This run uses the IHP SG13G2 PDK with a modified .lib file. The gates' delay, capacitance and power values were changed, so the results differ from those of the original IHP SG13G2. The other PDK files (.lef, .gds, wire RC) are unchanged.

### config.mk
export PLATFORM = ihp-sg13g2
export DESIGN_NAME = inst_fetch_unit_flat
export DESIGN_NICKNAME = d
export VERILOG_FILES = /design/src/rtl/inst_fetch_unit_if.sv /design/src/rtl/inst_fetch_unit.sv /design/src/flat_wrapper.sv
export SDC_FILE = /design/constraint.sdc
export NUM_CORES = 1
export LEC_CHECK = 0
export BUFFER_PORTS_ARGS = -buffer_cell sg13g2_buf_2
export CORE_ASPECT_RATIO = 0.75
export CORE_MARGIN = 30
export CORE_UTILIZATION = 40
export DETAILED_ROUTE_END_ITERATION = 12
export LIB_FILES = /design/modified/sg13g2_stdcell_typ_1p20V_25C.lib
export PLACE_DENSITY = 0.58
export SYNTH_ARGS = -nofsm -noshare
export SYNTH_HDL_FRONTEND = slang
export SYNTH_SLANG_ARGS = --single-unit
### constraint.sdc
create_clock -name clk -period 2 [get_ports clk]
set_input_delay 0.5 -clock clk [delete_from_list [all_inputs] [get_ports clk]]
set_output_delay 0.5 -clock clk [all_outputs]
set_load 0.005 [all_outputs]
### src/rtl/inst_fetch_unit_if.sv
// Fetch-side bus bundle: instruction memory address/data plus the decode valid/ready handshake.
// master = fetch unit, slave = memory/decode side.
interface inst_fetch_unit_if;
   logic [9:0]  imem_addr;
   logic [15:0] imem_inst;
   logic [15:0] ir;
   logic [9:0]  ir_pc;
   logic        ir_valid;
   logic        ir_ready;

   modport master (
      output imem_addr, ir, ir_pc, ir_valid,
      input  imem_inst, ir_ready
   );

   modport slave (
      input  imem_addr, ir, ir_pc, ir_valid,
      output imem_inst, ir_ready
   );
endinterface

### src/rtl/inst_fetch_unit.sv
// Instruction fetch: owns the PC, fetches into a 2-entry prefetch queue feeding decode.
// Optional push counter output fetch_count is enabled by defining FETCH_PERF_EN.
module inst_fetch_unit #(
   parameter int unsigned DEPTH = 2
) (
   input  logic                  clk,
   input  logic                  rst_n,
   input  logic                  start,
   input  logic                  halt,
   input  logic                  redirect,
   input  logic [9:0]            redirect_pc,
`ifdef FETCH_PERF_EN
   output logic [15:0]           fetch_count,
`endif
   inst_fetch_unit_if.master     bus
);

   typedef enum logic [1:0] {
      IDLE   = 2'd0,
      RUN    = 2'd1,
      HALTED = 2'd2
   } state_t;

   state_t      state, state_nxt;
   logic [9:0]  pc;
   logic [1:0]  count;
   logic [9:0]  q_pc   [2];
   logic [15:0] q_inst [2];
   logic        push, pop;

   assign bus.imem_addr = pc;
   assign bus.ir        = q_inst[0];
   assign bus.ir_pc     = q_pc[0];
   assign bus.ir_valid  = (count != '0);

   always_ff @(posedge clk) begin
      if (!rst_n) state <= IDLE;
      else        state <= state_nxt;
   end

   always_comb begin
      state_nxt = state;
      case (state)
         IDLE:    if (start) state_nxt = RUN;
         RUN:     if (halt)  state_nxt = HALTED;
         HALTED:  if (start) state_nxt = RUN;
         default: state_nxt = IDLE;
      endcase
      pop  = bus.ir_valid && bus.ir_ready;
      push = (state == RUN) && !redirect && ((count < 2'(DEPTH)) || pop);
   end

   always_ff @(posedge clk) begin
      if (!rst_n) begin
         pc    <= '0;
         count <= '0;
         for (int unsigned i = 0; i < 2; i++) begin
            q_pc[i]   <= '0;
            q_inst[i] <= '0;
         end
      end else if (redirect) begin
         // a pop in this cycle is squashed along with the rest of the queue
         pc    <= redirect_pc;
         count <= '0;
      end else begin
         if (push) pc <= pc + 10'd1;
         case ({push, pop})
            2'b10: begin
               q_pc[count[0]]   <= pc;
               q_inst[count[0]] <= bus.imem_inst;
               count            <= count + 2'd1;
            end
            2'b01: begin
               q_pc[0]   <= q_pc[1];
               q_inst[0] <= q_inst[1];
               count     <= count - 2'd1;
            end
            2'b11: begin
               // with one entry the incoming word becomes the new head directly
               if (count == 2'd1) begin
                  q_pc[0]   <= pc;
                  q_inst[0] <= bus.imem_inst;
               end else begin
                  q_pc[0]   <= q_pc[1];
                  q_inst[0] <= q_inst[1];
                  q_pc[1]   <= pc;
                  q_inst[1] <= bus.imem_inst;
               end
            end
            default: ;
         endcase
      end
   end

`ifdef FETCH_PERF_EN
   always_ff @(posedge clk) begin
      if (!rst_n)                        fetch_count <= '0;
      else if (push && fetch_count != '1) fetch_count <= fetch_count + 16'd1;
   end
`endif

endmodule

### src/flat_wrapper.sv
// flat-port wrapper written by rule: the top's interface ports become plain ports
module inst_fetch_unit_flat 
#(
   parameter int unsigned DEPTH = 2
)
  (clk, rst_n, start, halt, redirect, redirect_pc, bus_imem_addr, bus_ir, bus_ir_pc, bus_ir_valid, bus_imem_inst, bus_ir_ready);
  inst_fetch_unit_if bus_i ();
  input  logic clk;
  input  logic rst_n;
  input  logic start;
  input  logic halt;
  input  logic redirect;
  input  logic [9:0] redirect_pc;
  output wire logic [$bits(bus_i.imem_addr)-1:0] bus_imem_addr;
  output wire logic [$bits(bus_i.ir)-1:0] bus_ir;
  output wire logic [$bits(bus_i.ir_pc)-1:0] bus_ir_pc;
  output wire logic [$bits(bus_i.ir_valid)-1:0] bus_ir_valid;
  input wire logic [$bits(bus_i.imem_inst)-1:0] bus_imem_inst;
  input wire logic [$bits(bus_i.ir_ready)-1:0] bus_ir_ready;
  assign bus_imem_addr = bus_i.imem_addr;
  assign bus_ir = bus_i.ir;
  assign bus_ir_pc = bus_i.ir_pc;
  assign bus_ir_valid = bus_i.ir_valid;
  assign bus_i.imem_inst = bus_imem_inst;
  assign bus_i.ir_ready = bus_ir_ready;
  inst_fetch_unit #(.DEPTH(DEPTH)) u_core (.clk(clk), .rst_n(rst_n), .start(start), .halt(halt), .redirect(redirect), .redirect_pc(redirect_pc), .bus(bus_i));
endmodule
### ihp-sg13g2_excerpts/config.mk
# Some lines of ihp-sg13g2/config.mk
# The design's config.mk overrides what is set with ?=.
export DONT_USE_CELLS += \
sg13g2_lgcp_1 \
sg13g2_sighold \
sg13g2_slgcp_1 \
sg13g2_dfrbp_2
export MIN_ROUTING_LAYER    ?= Metal2
export MAX_ROUTING_LAYER    ?= Metal5
### ihp-sg13g2_excerpts/tech.lef
# Some lines of ihp-sg13g2/lef/sg13g2_tech.lef
LAYER Metal2
  TYPE ROUTING ;
  DIRECTION VERTICAL ;
  PITCH 0.48 ;
  WIDTH 0.20 ;
END Metal2
LAYER Metal3
  TYPE ROUTING ;
  DIRECTION HORIZONTAL ;
  PITCH 0.42 ;
  WIDTH 0.20 ;
END Metal3
LAYER Metal4
  TYPE ROUTING ;
  DIRECTION VERTICAL ;
  PITCH 0.48 ;
  WIDTH 0.20 ;
END Metal4
LAYER Metal5
  TYPE ROUTING ;
  DIRECTION HORIZONTAL ;
  PITCH 0.42 ;
  WIDTH 0.20 ;
END Metal5
# Some lines of ihp-sg13g2/lef/sg13g2_stdcell.lef
SITE CoreSite
  CLASS CORE ;
  SIZE 0.48 BY 3.78 ;
END CoreSite
### ihp-sg13g2_excerpts/setRC.tcl
# Some lines of ihp-sg13g2/setRC.tcl
# kohm/um and pF/um, for estimates until the routed wires are extracted.
set_layer_rc -layer Metal2 -resistance 2.53519E-03 -capacitance 1.69121E-04
set_layer_rc -layer Metal3 -resistance 1.54329E-03 -capacitance 1.82832E-04
set_layer_rc -layer Metal4 -resistance 6.31424E-04 -capacitance 1.66454E-04
set_layer_rc -layer Metal5 -resistance 6.84051E-04 -capacitance 8.57431E-05
set_wire_rc -signal -resistance 2.07259E-03 -capacitance 1.73072E-04
set_wire_rc -clock -resistance 2.48603E-03 -capacitance 1.44812E-04
### ihp-sg13g2_excerpts/modified/cells.lib
/* modified .lib: these are not the original PDK's values */
/* Excerpt of the modified library that the flow read. It holds, for a selection of cell families,
   the type with the most total area after synthesis of the first run. Some cells of the worst setup
   path after synthesis of the first run are included. Delay tables are given for some arcs of that
   path, cut to the rows and columns near its slews and loads. Where several tables fit an arc's
   edges, the slowest sets its delay; tables that set no delay on this path are left out. The other
   tables are samples, cut to their first index points. Other cells, attributes and tables are
   omitted. */
/* /design/modified/sg13g2_stdcell_typ_1p20V_25C.lib (modified) */
library (sg13g2_stdcell_typ_1p20V_25C) {
  delay_model : table_lookup;
  capacitive_load_unit (1,pf);
  leakage_power_unit : "1pW";
  time_unit : "1ns";
  voltage_unit : "1V";
  nom_voltage : 1.2;
  power_lut_template (POWER_7x7ds1) {
    variable_1 : input_transition_time;
    variable_2 : total_output_net_capacitance;
  }
  lu_table_template (TIMING_DELAY_7x7ds1) {
    variable_1 : input_net_transition;
    variable_2 : total_output_net_capacitance;
  }
  power_lut_template (passive_POWER_7x1ds1) {
    variable_1 : input_transition_time;
  }
  cell (sg13g2_a22oi_1) {
    area : 10.8486;
    cell_leakage_power : 236.071;
    pin (Y) {
      direction : "output";
      function : "!((A1*A2)+(B1*B2))";
      timing () {
        related_pin : "B1";
        timing_sense : negative_unate;
        timing_type : combinational;
        when : "(A1 * !A2)";
        cell_fall (TIMING_DELAY_7x7ds1) {
          index_1 ("0.0186, 0.0966");
          index_2 ("0.001, 0.0234");
          values ( \
            "0.0369321, 0.124572", \
            "0.0611695, 0.159588" \
          );
        }
      }
      internal_power () {
        related_pin : "B2";
        rise_power (POWER_7x7ds1) {
          index_1 ("0.0186, 0.0966");
          index_2 ("0.001, 0.0234, 0.039");
          values ( \
            "0.00264795, 0.00289799, 0.00288592", \
            "0.00237698, 0.00266661, 0.00272843" \
          );
        }
      }
    }
    pin (A1) {
      direction : "input";
      capacitance : 0.00347604;
      rise_capacitance : 0.00345024;
      fall_capacitance : 0.00350185;
    }
    pin (A2) {
      direction : "input";
      capacitance : 0.00346717;
      rise_capacitance : 0.00352471;
      fall_capacitance : 0.00340965;
    }
    pin (B1) {
      direction : "input";
      capacitance : 0.00340241;
      rise_capacitance : 0.00355606;
      fall_capacitance : 0.00324878;
    }
    pin (B2) {
      direction : "input";
      capacitance : 0.00337724;
      rise_capacitance : 0.00344824;
      fall_capacitance : 0.00330624;
    }
  }
  cell (sg13g2_and2_1) {
    area : 9.072;
    cell_leakage_power : 216.048;
    pin (X) {
      direction : "output";
      function : "(A*B)";
      timing () {
        related_pin : "B";
        timing_sense : positive_unate;
        timing_type : combinational;
        cell_rise (TIMING_DELAY_7x7ds1) {
          index_1 ("0.0186, 0.0966, 0.174");
          index_2 ("0.001, 0.0234, 0.039");
          values ( \
            "0.100627, 0.198384, 0.260282", \
            "0.14453, 0.243408, 0.305385", \
            "0.174461, 0.27504, 0.337098" \
          );
        }
      }
    }
    pin (A) {
      direction : "input";
      capacitance : 0.00236458;
      rise_capacitance : 0.00236626;
      fall_capacitance : 0.00236289;
    }
    pin (B) {
      direction : "input";
      capacitance : 0.00235859;
      rise_capacitance : 0.00240823;
      fall_capacitance : 0.00230895;
    }
  }
  cell (sg13g2_buf_8) {
    area : 23.5872;
    cell_leakage_power : 1856.41;
    pin (X) {
      direction : "output";
      function : "A";
      timing () {
        related_pin : "A";
        timing_sense : positive_unate;
        timing_type : combinational;
        cell_fall (TIMING_DELAY_7x7ds1) {
          index_1 ("0.0186, 0.0966, 0.174");
          index_2 ("0.001, 0.1872, 0.312");
          values ( \
            "0.0970828, 0.198019, 0.253025", \
            "0.154305, 0.257105, 0.312203", \
            "0.192403, 0.298535, 0.353656" \
          );
        }
      }
    }
    pin (A) {
      direction : "input";
      capacitance : 0.00916538;
      rise_capacitance : 0.00931847;
      fall_capacitance : 0.00901231;
    }
  }
  cell (sg13g2_dfrbpq_1) {
    area : 48.9888;
    cell_leakage_power : 1066.98;
    pin (Q) {
      direction : "output";
      function : "IQ";
      timing () {
        related_pin : "CLK";
        timing_sense : non_unate;
        timing_type : rising_edge;
        cell_rise (TIMING_DELAY_7x7ds1) {
          index_1 ("0.0186, 0.0966, 0.174");
          index_2 ("0.001, 0.0234");
          values ( \
            "0.156312, 0.221556", \
            "0.193883, 0.259702", \
            "0.219552, 0.28525" \
          );
        }
      }
    }
    pin (CLK) {
      direction : "input";
      capacitance : 0.0025758;
      rise_capacitance : 0.0027615;
      fall_capacitance : 0.00235916;
      internal_power () {
        rise_power (passive_POWER_7x1ds1) {
          index_1 ("0.0186, 0.0966, 0.174");
          values ( \
            "0.0100526, 0.00970106, 0.00972508" \
          );
        }
      }
    }
    pin (D) {
      direction : "input";
      capacitance : 0.00132025;
      rise_capacitance : 0.00131086;
      fall_capacitance : 0.00132964;
    }
    pin (RESET_B) {
      direction : "input";
      capacitance : 0.00473059;
      rise_capacitance : 0.00473983;
      fall_capacitance : 0.00472289;
    }
    ff (IQ,IQN) {
      clear : "RESET_B'";
      clocked_on : "CLK";
      next_state : "D";
    }
  }
  cell (sg13g2_inv_1) {
    area : 5.4432;
    cell_leakage_power : 182.709;
    pin (Y) {
      direction : "output";
      function : "!(A)";
      timing () {
        related_pin : "A";
        timing_sense : negative_unate;
        timing_type : combinational;
        cell_rise (TIMING_DELAY_7x7ds1) {
          index_1 ("0.0186, 0.0966, 0.174");
          index_2 ("0.001, 0.0234");
          values ( \
            "0.0316696, 0.130741", \
            "0.0613434, 0.196164", \
            "0.0761673, 0.247986" \
          );
        }
      }
    }
    pin (A) {
      direction : "input";
      capacitance : 0.00266673;
      rise_capacitance : 0.00271486;
      fall_capacitance : 0.00261861;
    }
  }
  cell (sg13g2_mux2_1) {
    area : 18.144;
    cell_leakage_power : 507.458;
    pin (X) {
      direction : "output";
      function : "(!S*A0)+(S*A1)";
      timing () {
        related_pin : "A0";
        timing_sense : positive_unate;
        timing_type : combinational;
        cell_rise (TIMING_DELAY_7x7ds1) {
          index_1 ("0.0186, 0.0966, 0.174");
          index_2 ("0.001, 0.0234, 0.039");
          values ( \
            "0.107312, 0.203237, 0.263532", \
            "0.155551, 0.251927, 0.312353", \
            "0.188377, 0.285966, 0.346587" \
          );
        }
      }
      internal_power () {
        related_pin : "S";
        rise_power (POWER_7x7ds1) {
          index_1 ("0.0186, 0.0966");
          index_2 ("0.001, 0.0234, 0.039");
          values ( \
            "0.0131613, 0.0137132, 0.0137531", \
            "0.0130289, 0.0135528, 0.0136374" \
          );
        }
      }
    }
    pin (A0) {
      direction : "input";
      capacitance : 0.00291958;
      rise_capacitance : 0.00296416;
      fall_capacitance : 0.00287498;
    }
    pin (A1) {
      direction : "input";
      capacitance : 0.00302884;
      rise_capacitance : 0.00307325;
      fall_capacitance : 0.00298444;
    }
    pin (S) {
      direction : "input";
      capacitance : 0.00530283;
      rise_capacitance : 0.00535142;
      fall_capacitance : 0.00525423;
    }
  }
  cell (sg13g2_nand2_1) {
    area : 7.2576;
    cell_leakage_power : 188.49;
    pin (Y) {
      direction : "output";
      function : "!(A*B)";
    }
    pin (A) {
      direction : "input";
      capacitance : 0.00352083;
      rise_capacitance : 0.00357172;
      fall_capacitance : 0.00346995;
    }
    pin (B) {
      direction : "input";
      capacitance : 0.00363331;
      rise_capacitance : 0.00377716;
      fall_capacitance : 0.00348944;
    }
  }
  cell (sg13g2_nand2b_1) {
    area : 9.072;
    pin (Y) {
      direction : "output";
      function : "!(!A_N*B)";
      timing () {
        related_pin : "A_N";
        timing_sense : positive_unate;
        timing_type : combinational;
        cell_fall (TIMING_DELAY_7x7ds1) {
          index_1 ("0.0186, 0.0966");
          index_2 ("0.001, 0.0234");
          values ( \
            "0.0689153, 0.174555", \
            "0.104344, 0.210636" \
          );
        }
      }
    }
    pin (A_N) {
      direction : "input";
      capacitance : 0.00273546;
      rise_capacitance : 0.00277196;
      fall_capacitance : 0.00269896;
    }
    pin (B) {
      direction : "input";
      capacitance : 0.00369095;
      rise_capacitance : 0.00383533;
      fall_capacitance : 0.00354659;
    }
  }
  cell (sg13g2_nor2_1) {
    area : 7.2576;
    cell_leakage_power : 188.236;
    pin (Y) {
      direction : "output";
      function : "!(A+B)";
      timing () {
        related_pin : "B";
        timing_sense : negative_unate;
        timing_type : combinational;
        cell_rise (TIMING_DELAY_7x7ds1) {
          index_1 ("0.0966, 0.174");
          index_2 ("0.001, 0.0234");
          values ( \
            "0.0600678, 0.209284", \
            "0.0727944, 0.243542" \
          );
        }
      }
    }
    pin (A) {
      direction : "input";
      capacitance : 0.00325353;
      rise_capacitance : 0.00322303;
      fall_capacitance : 0.00328402;
    }
    pin (B) {
      direction : "input";
      capacitance : 0.00312339;
      rise_capacitance : 0.00320226;
      fall_capacitance : 0.00304451;
    }
  }
  cell (sg13g2_o21ai_1) {
    area : 9.072;
    cell_leakage_power : 358.391;
    pin (Y) {
      direction : "output";
      function : "!((A1+A2)*B1)";
      timing () {
        related_pin : "A1";
        timing_sense : negative_unate;
        timing_type : combinational;
        cell_rise (TIMING_DELAY_7x7ds1) {
          index_1 ("0.0186, 0.0966");
          index_2 ("0.001, 0.0234");
          values ( \
            "0.106278, 0.355567", \
            "0.151604, 0.407091" \
          );
        }
      }
    }
    pin (A1) {
      direction : "input";
      capacitance : 0.00357384;
      rise_capacitance : 0.00367203;
      fall_capacitance : 0.00347566;
    }
    pin (A2) {
      direction : "input";
      capacitance : 0.00354104;
      rise_capacitance : 0.00373919;
      fall_capacitance : 0.00334288;
    }
    pin (B1) {
      direction : "input";
      capacitance : 0.00340221;
      rise_capacitance : 0.0034976;
      fall_capacitance : 0.00330682;
    }
  }
  cell (sg13g2_or2_1) {
    area : 9.072;
    cell_leakage_power : 194.173;
    pin (X) {
      direction : "output";
      function : "(A+B)";
      timing () {
        related_pin : "A";
        timing_sense : positive_unate;
        timing_type : combinational;
        cell_rise (TIMING_DELAY_7x7ds1) {
          index_1 ("0.0186, 0.0966");
          index_2 ("0.001, 0.0234, 0.039");
          values ( \
            "0.0862411, 0.187182, 0.253634", \
            "0.143102, 0.244843, 0.311376" \
          );
        }
      }
    }
    pin (A) {
      direction : "input";
      capacitance : 0.00274031;
      rise_capacitance : 0.00272982;
      fall_capacitance : 0.00275079;
    }
    pin (B) {
      direction : "input";
      capacitance : 0.0025498;
      rise_capacitance : 0.00260735;
      fall_capacitance : 0.00249225;
    }
  }
  cell (sg13g2_tiehi) {
    area : 7.2576;
    cell_leakage_power : 81.2925;
    pin (L_HI) {
      direction : "output";
      function : "1";
    }
  }
  cell (sg13g2_xor2_1) {
    area : 14.5152;
    cell_leakage_power : 495.31;
    pin (X) {
      direction : "output";
      function : "(A^B)";
      timing () {
        related_pin : "A";
        timing_sense : non_unate;
        timing_type : combinational;
        cell_rise (TIMING_DELAY_7x7ds1) {
          index_1 ("0.0186, 0.0966");
          index_2 ("0.001, 0.0234");
          values ( \
            "0.0651861, 0.21164", \
            "0.096947, 0.248381" \
          );
        }
      }
    }
    pin (A) {
      direction : "input";
      capacitance : 0.00586018;
      rise_capacitance : 0.00592992;
      fall_capacitance : 0.00579042;
    }
    pin (B) {
      direction : "input";
      capacitance : 0.00523832;
      rise_capacitance : 0.00532111;
      fall_capacitance : 0.00515554;
    }
  }
}
(results with the modified .lib)
Word-level counts from Yosys, hierarchy flattened
Memories as Yosys holds them, arrays and structs flattened.
Index checks and enable logic that the tools add are counted.
- $add $sub $neg: 3
- order comparisons: 1
- eq/ne operators: 8
- muxes and demuxes: 39
- bitwise operators: 9
- reduce and logical (&&, ||, !) cells: 14
- operator list (operator ; number):
    16-bit 2-to-1 mux ; 5
    10-bit 2-to-1 mux ; 7
    1-bit 2-to-1 mux ; 23
    16-bit OR reduction ; 1
    10-bit by 1-bit adder with 10-bit output, second input constant ; 1
    10-bit OR reduction ; 1
    1-bit OR ; 8
    2-bit one-hot mux with 2 select lines ; 2
    2-bit by 1-bit equality test with 1-bit output, second input constant ; 3
    2-bit equality test, second input constant ; 3
    2-bit nonzero test ; 3
    2-bit 2-to-1 mux ; 2
    2-bit OR reduction ; 2
    1-bit logical AND ; 3
    2-bit by 1-bit adder with 2-bit output, second input constant ; 1
    2-bit zero test ; 1
    2-bit < comparator, second input constant ; 1
    2-bit by 1-bit inequality test with 1-bit output, second input constant ; 1
    2-bit inequality test, second input constant ; 1
    2-bit AND reduction ; 1
    2-bit by 1-bit subtractor with 2-bit output, second input constant ; 1
    1-bit zero test ; 1
    1-bit logical OR ; 1
    1-bit inverter ; 1
- register bits: 14
- bits in writable memories: 52
- bits of input ports: 32
- output and inout port bits: 37
- logic and storage cells: 79
- memories: 2
- memories (name ; depth ; bits a word ; read ports ; clocked after Yosys merged registers in ; write ports ; line ; source):
    u_core.q_inst ; 2 ; 16 ; 2 ; 0 ; 2 ; inst_fetch_unit.sv:28 ; logic [15:0] q_inst [2];
    u_core.q_pc ; 2 ; 10 ; 2 ; 0 ; 2 ; inst_fetch_unit.sv:27 ; logic [9:0] q_pc [2];

Depth between registers and ports, before layout
Gate-level depths: netlist of the first run.
- depth after elaboration: 13
- gate-level depth with buffers: 8
- mapped depth without buffers: 5

Worst setup path after synthesis of the first run
OpenSTA, ideal clock, no wires.
- path type: input -> register
- start point: input port redirect
- end point: memory u_core.q_pc[1][7]
- setup time: 121 ps
- arrival time: 1448 ps
- required time: 1879 ps
- setup slack: 431 ps
- cell stages on the path: 8
- path buffers: 3
- path through: buf_8 nand2b_1 nor2_1 and2_1 buf_8 buf_8 a22oi_1 inv_1
- RTL lines (what ; line ; source):
    start, declared ; flat_wrapper.sv:12 ; input logic redirect;
    end, declared ; inst_fetch_unit.sv:27 ;

The excerpt's cells in the synthesized netlist of the first run
- cells by type (cell ; number ; area of all instances (um^2)):
    dfrbpq_1 ; 66 ; 3233.3
    a22oi_1 ; 53 ; 575.0
    mux2_1 ; 26 ; 471.7
    nand2_1 ; 58 ; 420.9
    buf_8 ; 9 ; 212.3
    inv_1 ; 29 ; 157.9
    o21ai_1 ; 14 ; 127.0
    xor2_1 ; 7 ; 101.6
    nor2_1 ; 11 ; 79.8
    and2_1 ; 6 ; 54.4
    nand2b_1 ; 5 ; 45.4
    or2_1 ; 2 ; 18.1
    tiehi ; 1 ; 7.3
    other types (19) ; 41 ; 506.2
    all cells ; 328 ; 6010.9

Slew, load and delay along the worst setup path after synthesis of the first run
OpenSTA, ideal clock, no wires.
- path type: input -> register
- input arrival: 0.5000 ns
- arc by arc (cell ; arc ; edges ; slew at the input (ns) ; fanout ; output load (pF) ; arc delay (ns)):
    buf_8 ; A -> X ; fall -> fall ; 0.0000 ; 8 ; 0.0254 ; 0.0966
    nand2b_1 ; A_N -> Y ; fall -> fall ; 0.0377 ; 5 ; 0.0216 ; 0.1751
    nor2_1 ; B -> Y ; fall -> rise ; 0.1478 ; 2 ; 0.0062 ; 0.1065
    and2_1 ; B -> X ; rise -> rise ; 0.0933 ; 1 ; 0.0093 ; 0.1794
    buf_8 ; A -> X ; rise -> rise ; 0.0777 ; 8 ; 0.0400 ; 0.1539
    buf_8 ; A -> X ; rise -> rise ; 0.0549 ; 10 ; 0.0356 ; 0.1341
    a22oi_1 ; B1 -> Y ; rise -> fall ; 0.0502 ; 1 ; 0.0026 ; 0.0534
    inv_1 ; A -> Y ; fall -> rise ; 0.0605 ; 1 ; 0.0013 ; 0.0492
- arrival time: 1.4482 ns
- required time: 1.8794 ns
- setup slack: 0.4312 ns

(results with the modified .lib)
==> flow_summary_export.csv, run 1 <==
group,metric,value,unit
timing,rsz0062_at_grt,"no",
timing,relSlewSlack,84.4,%
flow_run,cap_viol_max_count,0,
pwr,p_int,0.00317,W
critical_path,critPathTopFamily,"buffers and inverters",
drt,drt_first_pass_iters,4,
floorplan,dieWidth,202,µm
timing,clock.fmax,572,MHz
drt,routed_wl,12000,µm
synthesis,syn_area,6010,µm²
floorplan,initial_core_util,40.3,%
timing,hold_viol_final,0,
synthesis,synth_commonest_cells,"66 x dfrbpq_1, 58 x nand2_1, 53 x a22oi_1, 29 x inv_1, 26 x mux2_1",
timing,slew_viol_final,0,
drt,dr_total_vias,2667,
place,hpwl,9440,µm
global_route,first_global_vias,2806,
critical_path,path_cells,"inv_1 -> nand3_1 -> buf_2 -> buf_1 -> mux2_1 -> a22oi_1 -> nand2_1",
clocking,cts.sinks,66,
timing,drv_fanout,1,
synthesis,synth_top_area_share,53.8,%
clocking,path_clk_slew,0.05,ns
global_route,grt_pass1_wl,18300,µm
floorplan,fp.dieH,166,µm
global_route,antenna_found_initial,0,
floorplan,rows,28,
clocking,cts_resized,0,
pwr,finalPower,0.00377,W
cells_and_area,syn_to_final_growth,29.6,%
critical_path,regToRegSetupSlack,0.25,ns
synthesis,ys_ff_latch,66,
critical_path,r2r_cells,7,
cells_and_area,nets,522,
floorplan,core_area,14900,µm²
min_path,min_from,"halt",
critical_path,critPathKind,"reg -> reg",
timing,fin_setup_tns,0,ns
pwr,irDropWorstVdd,4.08,mV
critical_path,crit_buf_inv,3,
drt,ant_nets,0,
critical_path,critical_path_arrival,2.14,ns
critical_path,cpPeakStageDelay,0.41,ns
clocking,clkLatencyLatePin,0.50,ns
synthesis,synth_area_leaders,"dfrbpq_1 54%, a22oi_1 9.6%, mux2_1 7.8%, nand2_1 7.0%, buf_8 3.5%",
timing,tightestPinTransition,0.391,ns
cells_and_area,diodes,0,
drt,vias_per_cell,5.31,
status,violations,"max-fanout violations",
critical_path,critPathRequiredTime,2.39,ns
clocking,root_buffer,"buf_8",
clocking,cts_buffers,17,
place,portBuffers,68,
cells_and_area,nFillCells,865,
pwr,pwr-share-comb,4.3,%
critical_path,reg2reg_from,"u_core.count[1]",
status,status,"finished, violations left",
synthesis,ys_warn_count,1,
critical_path,worstSetupEndpointType,"register",
synthesis,syn_area_per_cell,18.3,µm²
pwr,clkPwrFrac,51.2,%
cells_and_area,drive_gt1_share,20.3,%
timing,skew,0.0119,ns
floorplan,io_pins,69,
pwr,pwr-share-seq,44.5,%
drt,drc,0,
place,gp_congestion,0.499,
drt,detail_route.iter0.violations,127,
floorplan,die_area,33500,µm²
synthesis,synth_most_common_cell,"dfrbpq_1",
global_route,gr-total-overflow,0,
timing,setup_violations,0,
synthesis,yosysSeqAreaShare,53.8,%
pwr,p_per_area,484,nW/µm²
synthesis,yosys.cell_types.count,32,
clocking,holdBufCountCts,0,
min_path,holdPathEnd,"u_core.state[1]",
clocking,h-tree-depth,4,
critical_path,r2r-end,"u_core.q_inst[0][0]",
clocking,cts_tree,"built",
clocking,clk_path_buf_depth,2,
drt,avgRoutedWirePerCell,23.9,µm
timing,post-route-period-util,87.5,%
synthesis,synth-main-ff-cell,"dfrbpq_1",
critical_path,start_kind,"register",
global_route,track_usage,4.96,%
global_route,grt_max_degree,17,
critical_path,critPathSlowestCell,"buf_1",
pwr,p_sw,0.000606,W
min_path,holdCritPathClass,"in -> reg",
synthesis,netlist_instances,328,
floorplan,taps,0,
min_path,hold_depth,3,
pwr,netSwitchingFraction,16.1,%
critical_path,path_max_fanout,8,
synthesis,yosysTopAreaCell,"dfrbpq_1",
timing,period_needed,1.75,ns
pwr,leakage,787,nW
clocking,postCtsSetupBuffers,0,
==> placed cells by master (no fill, tap or decap), drive strengths merged, types with 2 or more instances in the layout <==
master	synthesis	final
buf	18	113
dfrbpq	66	66
tiehi	1	66
nand2	58	58
a22oi	53	53
inv	30	44
mux2	26	26
o21ai	14	14
nor2	12	12
a21oi	12	12
xor2	7	7
and2	6	6
nand2b	6	6
nand3	5	5
nand4	3	3
nor3	3	3
or2	2	2
nor2b	2	2
==> worst min-delay path: stages <==
cell and delay [ns]:
buf_2 0.10, a22oi_1 0.07, nor2_1 0.04
==> flip-flops by register name, summed over array words and instances, names as in the netlist <==
| signal | count |
|---|---|
| u_core.state | 2 |
| u_core.q_pc | 20 |
| u_core.count | 2 |
| u_core.bus.imem_addr | 10 |
| u_core.q_inst | 32 |
==> cells by family after synthesis <==
kind of cell | after synthesis | synth area share, %
AND/OR/NAND/NOR | 99 | 13.5
buffers and inverters | 48 | 9.03
flip-flops | 66 | 53.8
other | 1 | 0.121
multiplexers | 26 | 7.85
XOR/XNOR | 8 | 1.93
AO/OA/AOI/OAI | 80 | 13.8
==> power groups by stage <==
stage	registers (W)	logic, W	clock network [W]
2_1_floorplan	0.00170	0.0000986	0
3_3_place_gp	0.00170	0.000163	0
3_5_place_dp	0.00170	0.000165	0
4_1_cts	0.00168	0.000165	0.00196
5_1_grt	0.00168	0.000183	0.00202
6_report	0.00168	0.000164	0.00193
==> worst max-delay path by stage <==
stage | cells past startpoint | from | to
after CTS | 7 | u_core.count[1] | u_core.q_inst[0][0]
after global placement | 7 | bus_ir_ready | u_core.q_pc[1][6]
after floorplan | 8 | redirect | u_core.q_pc[1][7]
final | 7 | u_core.count[1] | u_core.q_inst[0][0]
after detailed placement | 7 | bus_ir_ready | u_core.q_pc[1][7]
after global routing | 7 | u_core.count[1] | u_core.q_inst[0][0]
==> routing by layer <==
metal   vias up  track usage, %  wire (µm)
Metal3       33            8.07       5460
Metal1     1462               -          -
Metal2     1172            12.1       6450
Metal5        -               0          0
Metal4        0               0        104
==> metrics by stage <==
step                      area [µm²]  worst slack [ns]  utilization, %  hold WS, ns  instances
after detailed placement        6970            0.0692            46.6        0.289        471
after global routing            7790             0.104            52.2        0.208        502
after CTS                       7790             0.225            52.2        0.225        502
final                           7790             0.251            52.2        0.244        502
after floorplan                 6480             0.431               -        0.281        393
after global placement          6970            0.0456            46.6        0.285        471
==> cell type report <==
type / count / area, µm² / share of cell area (%)
Sequential cell: 66 / 3230 / 41.5
Multi-Input combinational cell: 213 / 2230 / 28.6
Timing Repair Buffer: 96 / 858 / 11.0
Clock buffer: 17 / 749 / 9.62
Tie cell: 66 / 479 / 6.15
Inverter: 30 / 165 / 2.12
Clock inverter: 14 / 76.2 / 0.978
Power figures use the tool's default switching activity.
==> inputs of run 2 (changes only) <==
--- a/config.mk
+++ b/config.mk
@@ -11,7 +11,7 @@
 export CORE_UTILIZATION = 40
 export DETAILED_ROUTE_END_ITERATION = 12
 export LIB_FILES = /design/modified/sg13g2_stdcell_typ_1p20V_25C.lib
-export PLACE_DENSITY = 0.58
+export PLACE_DENSITY = 0.6
 export SYNTH_ARGS = -nofsm -noshare
 export SYNTH_HDL_FRONTEND = slang
 export SYNTH_SLANG_ARGS = --single-unit
==> constraint.sdc (replaced) <==
create_clock -name clk -period 1.5 [get_ports clk]
set_input_delay 0.375 -clock clk [delete_from_list [all_inputs] [get_ports clk]]
set_output_delay 0.375 -clock clk [all_outputs]
set_load 0.005 [all_outputs]
(results with the modified .lib)
==> run 2 against run 1 <==
Net effect:
- the run still ends with max-fanout violations unresolved
- largest cell class unchanged
- non-clock buffer count increased by 31
- worst setup slack lost 0.22 ns
- count of clock-buffer cells in the layout unchanged
- sequential power is 33% higher
==> flow_summary_export.csv, run 2 (synthesis results as in run 1) <==
group,metric,value,unit
status,status,"finished, violations left",
status,violations,"max-fanout violations",
drt,detail_route.iter0.violations,102,
timing,drv_fanout,1,
pwr,p_per_area,611,nW/µm²
floorplan,taps,0,
global_route,grtUsagemetal4,0,%
cells_and_area,final_common_cell,"buf_2",
floorplan,rows,28,
cells_and_area,diodes,0,
floorplan,initial_core_util,40.3,%
pwr,finalPower,0.00507,W
place,hpwl,9760,µm
drt,ant_nets,0,
pwr,pwr-share-seq,44.1,%
pwr,netSwitchingFraction,16.3,%
clocking,cts_buffers,17,
global_route,antenna_found_initial,0,
floorplan,dieWidth,202,µm
global_route,track_usage,5.23,%
flow_run,cap_viol_max_count,0,
clocking,cts.sinks,66,
pwr,clkPwrFrac,50.9,%
pwr,leakage,774,nW
critical_path,start_kind,"register",
cells_and_area,top_register,"u_core.q_inst",
floorplan,core_area,14900,µm²
drt,avgRoutedWirePerCell,23.8,µm
timing,tightestPinTransition,0.308,ns
clocking,holdBufCountCts,0,
timing,fin_setup_tns,0,ns
global_route,gr-total-overflow,0,
clocking,h-tree-depth,4,
global_route,metal2_usage,12.8,%
timing,rsz0062_at_grt,"yes",
pwr,p_sw,0.000825,W
clocking,path_clk_slew,0.05,ns
pwr,pwr-share-comb,5.0,%
floorplan,io_pins,69,
critical_path,critPathRequiredTime,1.12,ns
cells_and_area,nFillCells,834,
global_route,grt_max_degree,17,
cells_and_area,most-common-layout-cells,"74 x buf_2, 66 x tiehi, 63 x dfrbpq_1",
critical_path,critPathKind,"reg -> out",
timing,post-route-period-util,98.0,%
timing,relSlewSlack,87.7,%
global_route,first_global_vias,2963,
critical_path,worstSetupEndpointType,"output pin",
timing,slew_viol_final,0,
cells_and_area,nets,553,
drt,dr_total_vias,2733,
drt,vias_per_cell,5.13,
floorplan,fp.dieH,166,µm
timing,clock.fmax,680,MHz
timing,skew,0.00379,ns
global_route,gr-usage-metal3,8.47,%
drt,drt_first_pass_iters,4,
global_route,grt_pass1_wl,19400,µm
pwr,irDropWorstVdd,18.6,mV
clocking,clkLatencyLatePin,0.50,ns
clocking,cts_tree,"built",
cells_and_area,syn_to_final_growth,38.0,%
drt,drc,0,
pwr,p_int,0.00425,W
timing,setup_violations,0,
timing,period_needed,1.47,ns
clocking,root_buffer,"buf_8",
critical_path,critical_path_arrival,1.10,ns
global_route,top_usage_layer,"Metal2",
timing,hold_viol_final,0,
cells_and_area,drive_gt1_share,23.1,%
drt,routed_wl,12700,µm
cells_and_area,largest_reg_flops,32,
place,gp_congestion,0.504,
min_path,holdCritPathClass,"in -> reg",
floorplan,die_area,33500,µm²
critical_path,path_max_fanout,6,
place,portBuffers,68,
clocking,clk_path_buf_depth,2,
## run 2: path summary, 6_finish.rpt
kind / endpoint / startpoint / slack, ns / cells after the start
max: bus_ir_valid / u_core.count[1] / 0.03 / 2
min: u_core.state[1] / halt / 0.12 / 3
max reg2reg: u_core.q_inst[0][3] / u_core.state[0] / 0.08 / 7
min reg2reg: u_core.q_inst[0][5] / u_core.q_inst[0][5] / 0.30 / 2
## run 2: cell type report
cell class,instances,area [µm²],share of cell area [%]
tie,66,479,5.77
clock buffer,17,749,9.03
clock inverter,14,76.2,0.918
inverter,30,165,1.99
timing repair buffer,127,1350,16.3
multi-input combinational,213,2240,27.0
sequential,66,3240,39.0
## run 2: power groups by stage
stage | registers, W | logic, W | clock network [W]
after global routing | 0.00224 | 0.000281 | 0.00270
final | 0.00224 | 0.000251 | 0.00258
after floorplan | 0.00226 | 0.000131 | 0
after detailed placement | 0.00227 | 0.000247 | 0
after global placement | 0.00227 | 0.000244 | 0
after CTS | 0.00224 | 0.000245 | 0.00263
## run 2: what timing repair did
| action | in CTS | in global routing |
|---|---|---|
| setup endpoints to repair | 21 | 26 |
| pin swaps | 1 | 8 |
| setup buffers | 4 | 7 |
| resized for setup | 3 | 15 |
## run 2: critical path, cell delays in order (launching register included)
cell and delay (ns):
dfrbpq_2 0.21, or2_1 0.22, buf_2 0.17
## run 2: layer usage
metal	routed length [µm]	part of all wire, %
Metal2	6910	54
Metal3	5650	44
Metal5	0	0
Metal4	148	1.2
## run 2: stage by stage
stage	instance area [µm²]	hold slack [ns]	cells	setup WS (ns)	utilization, %
after floorplan	6480	0.281	393	0.0562	-
final	8300	0.117	533	0.0296	55.6
after global routing	8300	0.0857	533	-0.0546	55.6
after detailed placement	7280	0.287	492	-0.208	48.8
after global placement	7280	0.282	492	-0.153	48.8
after CTS	8140	0.0953	526	-0.0274	54.5
==> inputs of run 3 (changes only) <==
--- a/config.mk
+++ b/config.mk
@@ -7,7 +7,6 @@
 export LEC_CHECK = 0
 export BUFFER_PORTS_ARGS = -buffer_cell sg13g2_buf_2
 export CORE_ASPECT_RATIO = 0.75
-export CORE_MARGIN = 30
 export CORE_UTILIZATION = 40
 export DETAILED_ROUTE_END_ITERATION = 12
 export LIB_FILES = /design/modified/sg13g2_stdcell_typ_1p20V_25C.lib
(results with the modified .lib)
==> run 3 against run 2 <==
Net effect:
- highest routed layer unchanged
- final cell count unchanged
- register-to-register slack better by 0.02 ns
- wire length down 3.7%
- total power unchanged
- critical path depth unchanged
- cell area down 1.1%
- via count up 2.9%
- sequential power about the same
- worst hold slack about the same
- non-clock buffer count unchanged
- combinational power about the same
- critical endpoint unchanged
- the flow still finishes with violations (max-fanout violations)
- critical path type unchanged
==> flow_summary_export.csv, run 3 (synthesis results as in run 1) <==
group,metric,value,unit
timing,fin_setup_tns,0,ns
status,status,"finished, violations left",
timing,drv_fanout,1,
global_route,grt_pass1_wl,18800,µm
min_path,min_from,"bus_imem_inst[15]",
drt,vias_per_cell,5.28,
drt,avgRoutedWirePerCell,23.0,µm
min_path,holdPathEnd,"u_core.q_inst[1][15]",
critical_path,critical_path_arrival,1.09,ns
floorplan,die_area,24900,µm²
critical_path,reg2reg_from,"u_core.count[0]",
global_route,grt_max_degree,17,
cells_and_area,largest_reg_flops,32,
pwr,irDropWorstVdd,12.9,mV
timing,hold_viol_final,0,
clocking,clk_path_buf_depth,2,
cells_and_area,drive_gt1_share,22.7,%
floorplan,io_pins,69,
pwr,leakage,729,nW
timing,clock.fmax,682,MHz
cells_and_area,syn_to_final_growth,36.5,%
clocking,clkLatencyLatePin,0.50,ns
place,hpwl,9290,µm
drt,detail_route.iter0.violations,189,
critical_path,r2r-end,"u_core.q_inst[0][4]",
cells_and_area,final_common_cell,"buf_2",
timing,skew,0.00621,ns
critical_path,r2r_cells,8,
clocking,root_buffer,"buf_8",
critical_path,critPathRequiredTime,1.12,ns
place,portBuffers,68,
floorplan,core_area,14400,µm²
drt,drc,0,
clocking,h-tree-depth,4,
timing,rsz0062_at_grt,"yes",
critical_path,critPathKind,"reg -> out",
global_route,gr-total-overflow,0,
cells_and_area,top_register,"u_core.q_inst",
timing,whs,0.116,ns
cells_and_area,most-common-layout-cells,"76 x buf_2, 66 x tiehi, 64 x dfrbpq_1",
drt,dr_total_vias,2812,
cells_and_area,final_util,57.0,%
min_path,hold_depth,3,
min_path,holdCritPathClass,"in -> reg",
floorplan,rows,27,
timing,relSlewSlack,88.3,%
timing,setup_violations,0,
drt,metal2_length,6440,µm
timing,period_needed,1.47,ns
drt,ant_nets,0,
flow_run,cap_viol_max_count,0,
clocking,cts_buffers,17,
floorplan,taps,0,
drt,wl_metal4,276,µm
drt,drt_first_pass_iters,4,
pwr,p_per_area,618,nW/µm²
cells_and_area,nets,553,
global_route,antenna_found_initial,0,
clocking,path_clk_slew,0.05,ns
floorplan,initial_core_util,41.7,%
status,violations,"max-fanout violations",
critical_path,worstSetupEndpointType,"output pin",
floorplan,dieWidth,177,µm
critical_path,start_kind,"register",
timing,slew_viol_final,0,
global_route,first_global_vias,2970,
timing,post-route-period-util,97.7,%
floorplan,fp.dieH,141,µm
drt,dr_wl_metal3,5520,µm
critical_path,path_max_fanout,7,
drt,routed_wl,12200,µm
pwr,finalPower,0.00507,W
cells_and_area,diodes,0,
clocking,cts_tree,"built",
clocking,cts.sinks,66,
place,gp_congestion,0.472,
critical_path,regToRegSetupSlack,0.10,ns
timing,tightestPinTransition,0.292,ns
global_route,track_usage,6.84,%
## run 3: what timing repair did
item	in CTS	in global routing
setup buffers	3	7
endpoints found under the hold margin	0	0
gates resized for setup	4	11
hold buffers	0	0
pin swaps	2	5
setup endpoints to repair	24	47
gates cloned	0	0
## run 3: layout make-up
class	count	area (µm²)
tie	66	479
multi-input combinational	213	2240
fill	791	6190
clock buffer	17	749
sequential	66	3240
inverter	30	165
clock inverter	14	76.2
timing repair buffer	127	1260
## run 3: how the worst max path moves through the flow
stage	depth (start not counted)	endpoint	slack, ns	from
finish	2	bus_ir_valid	0.03	u_core.count[0]
global route	2	bus_ir_valid	-0.03	u_core.count[0]
detailed placement	7	u_core.q_inst[1][14]	-0.20	bus_ir_ready
floorplan	8	u_core.q_pc[1][7]	0.06	redirect
global placement	7	u_core.q_inst[1][3]	-0.13	bus_ir_ready
CTS	2	bus_ir_valid	-0.001	u_core.count[0]
## run 3: power by group
part	internal (W)	switching, W
Combinational	0.000124	0.000125
Clock	0.00192	0.000669
Sequential	0.00220	0.0000363
Total	0.00424	0.000830
## run 3: layer usage
metal   up-vias  share of wire (%)  track usage (%)
Metal2     1226                 53             16.5
Metal3       62                 45             11.4
Metal1     1524                  -                -
Metal5        -                  0                0
Metal4        0                2.3                0
## run 3: critical path: stages, from the launching register on
cell and delay [ns]:
dfrbpq_2 0.22, or2_1 0.21, buf_2 0.16
## run 3: stage by stage
stage / setup WS, ns / cells / cell area, µm²
finish: 0.0341 / 533 / 8210
global route: -0.0340 / 533 / 8210
global placement: -0.130 / 494 / 7210
detailed placement: -0.204 / 494 / 7210
CTS: -0.00108 / 526 / 8070
floorplan: 0.0562 / 393 / 6480
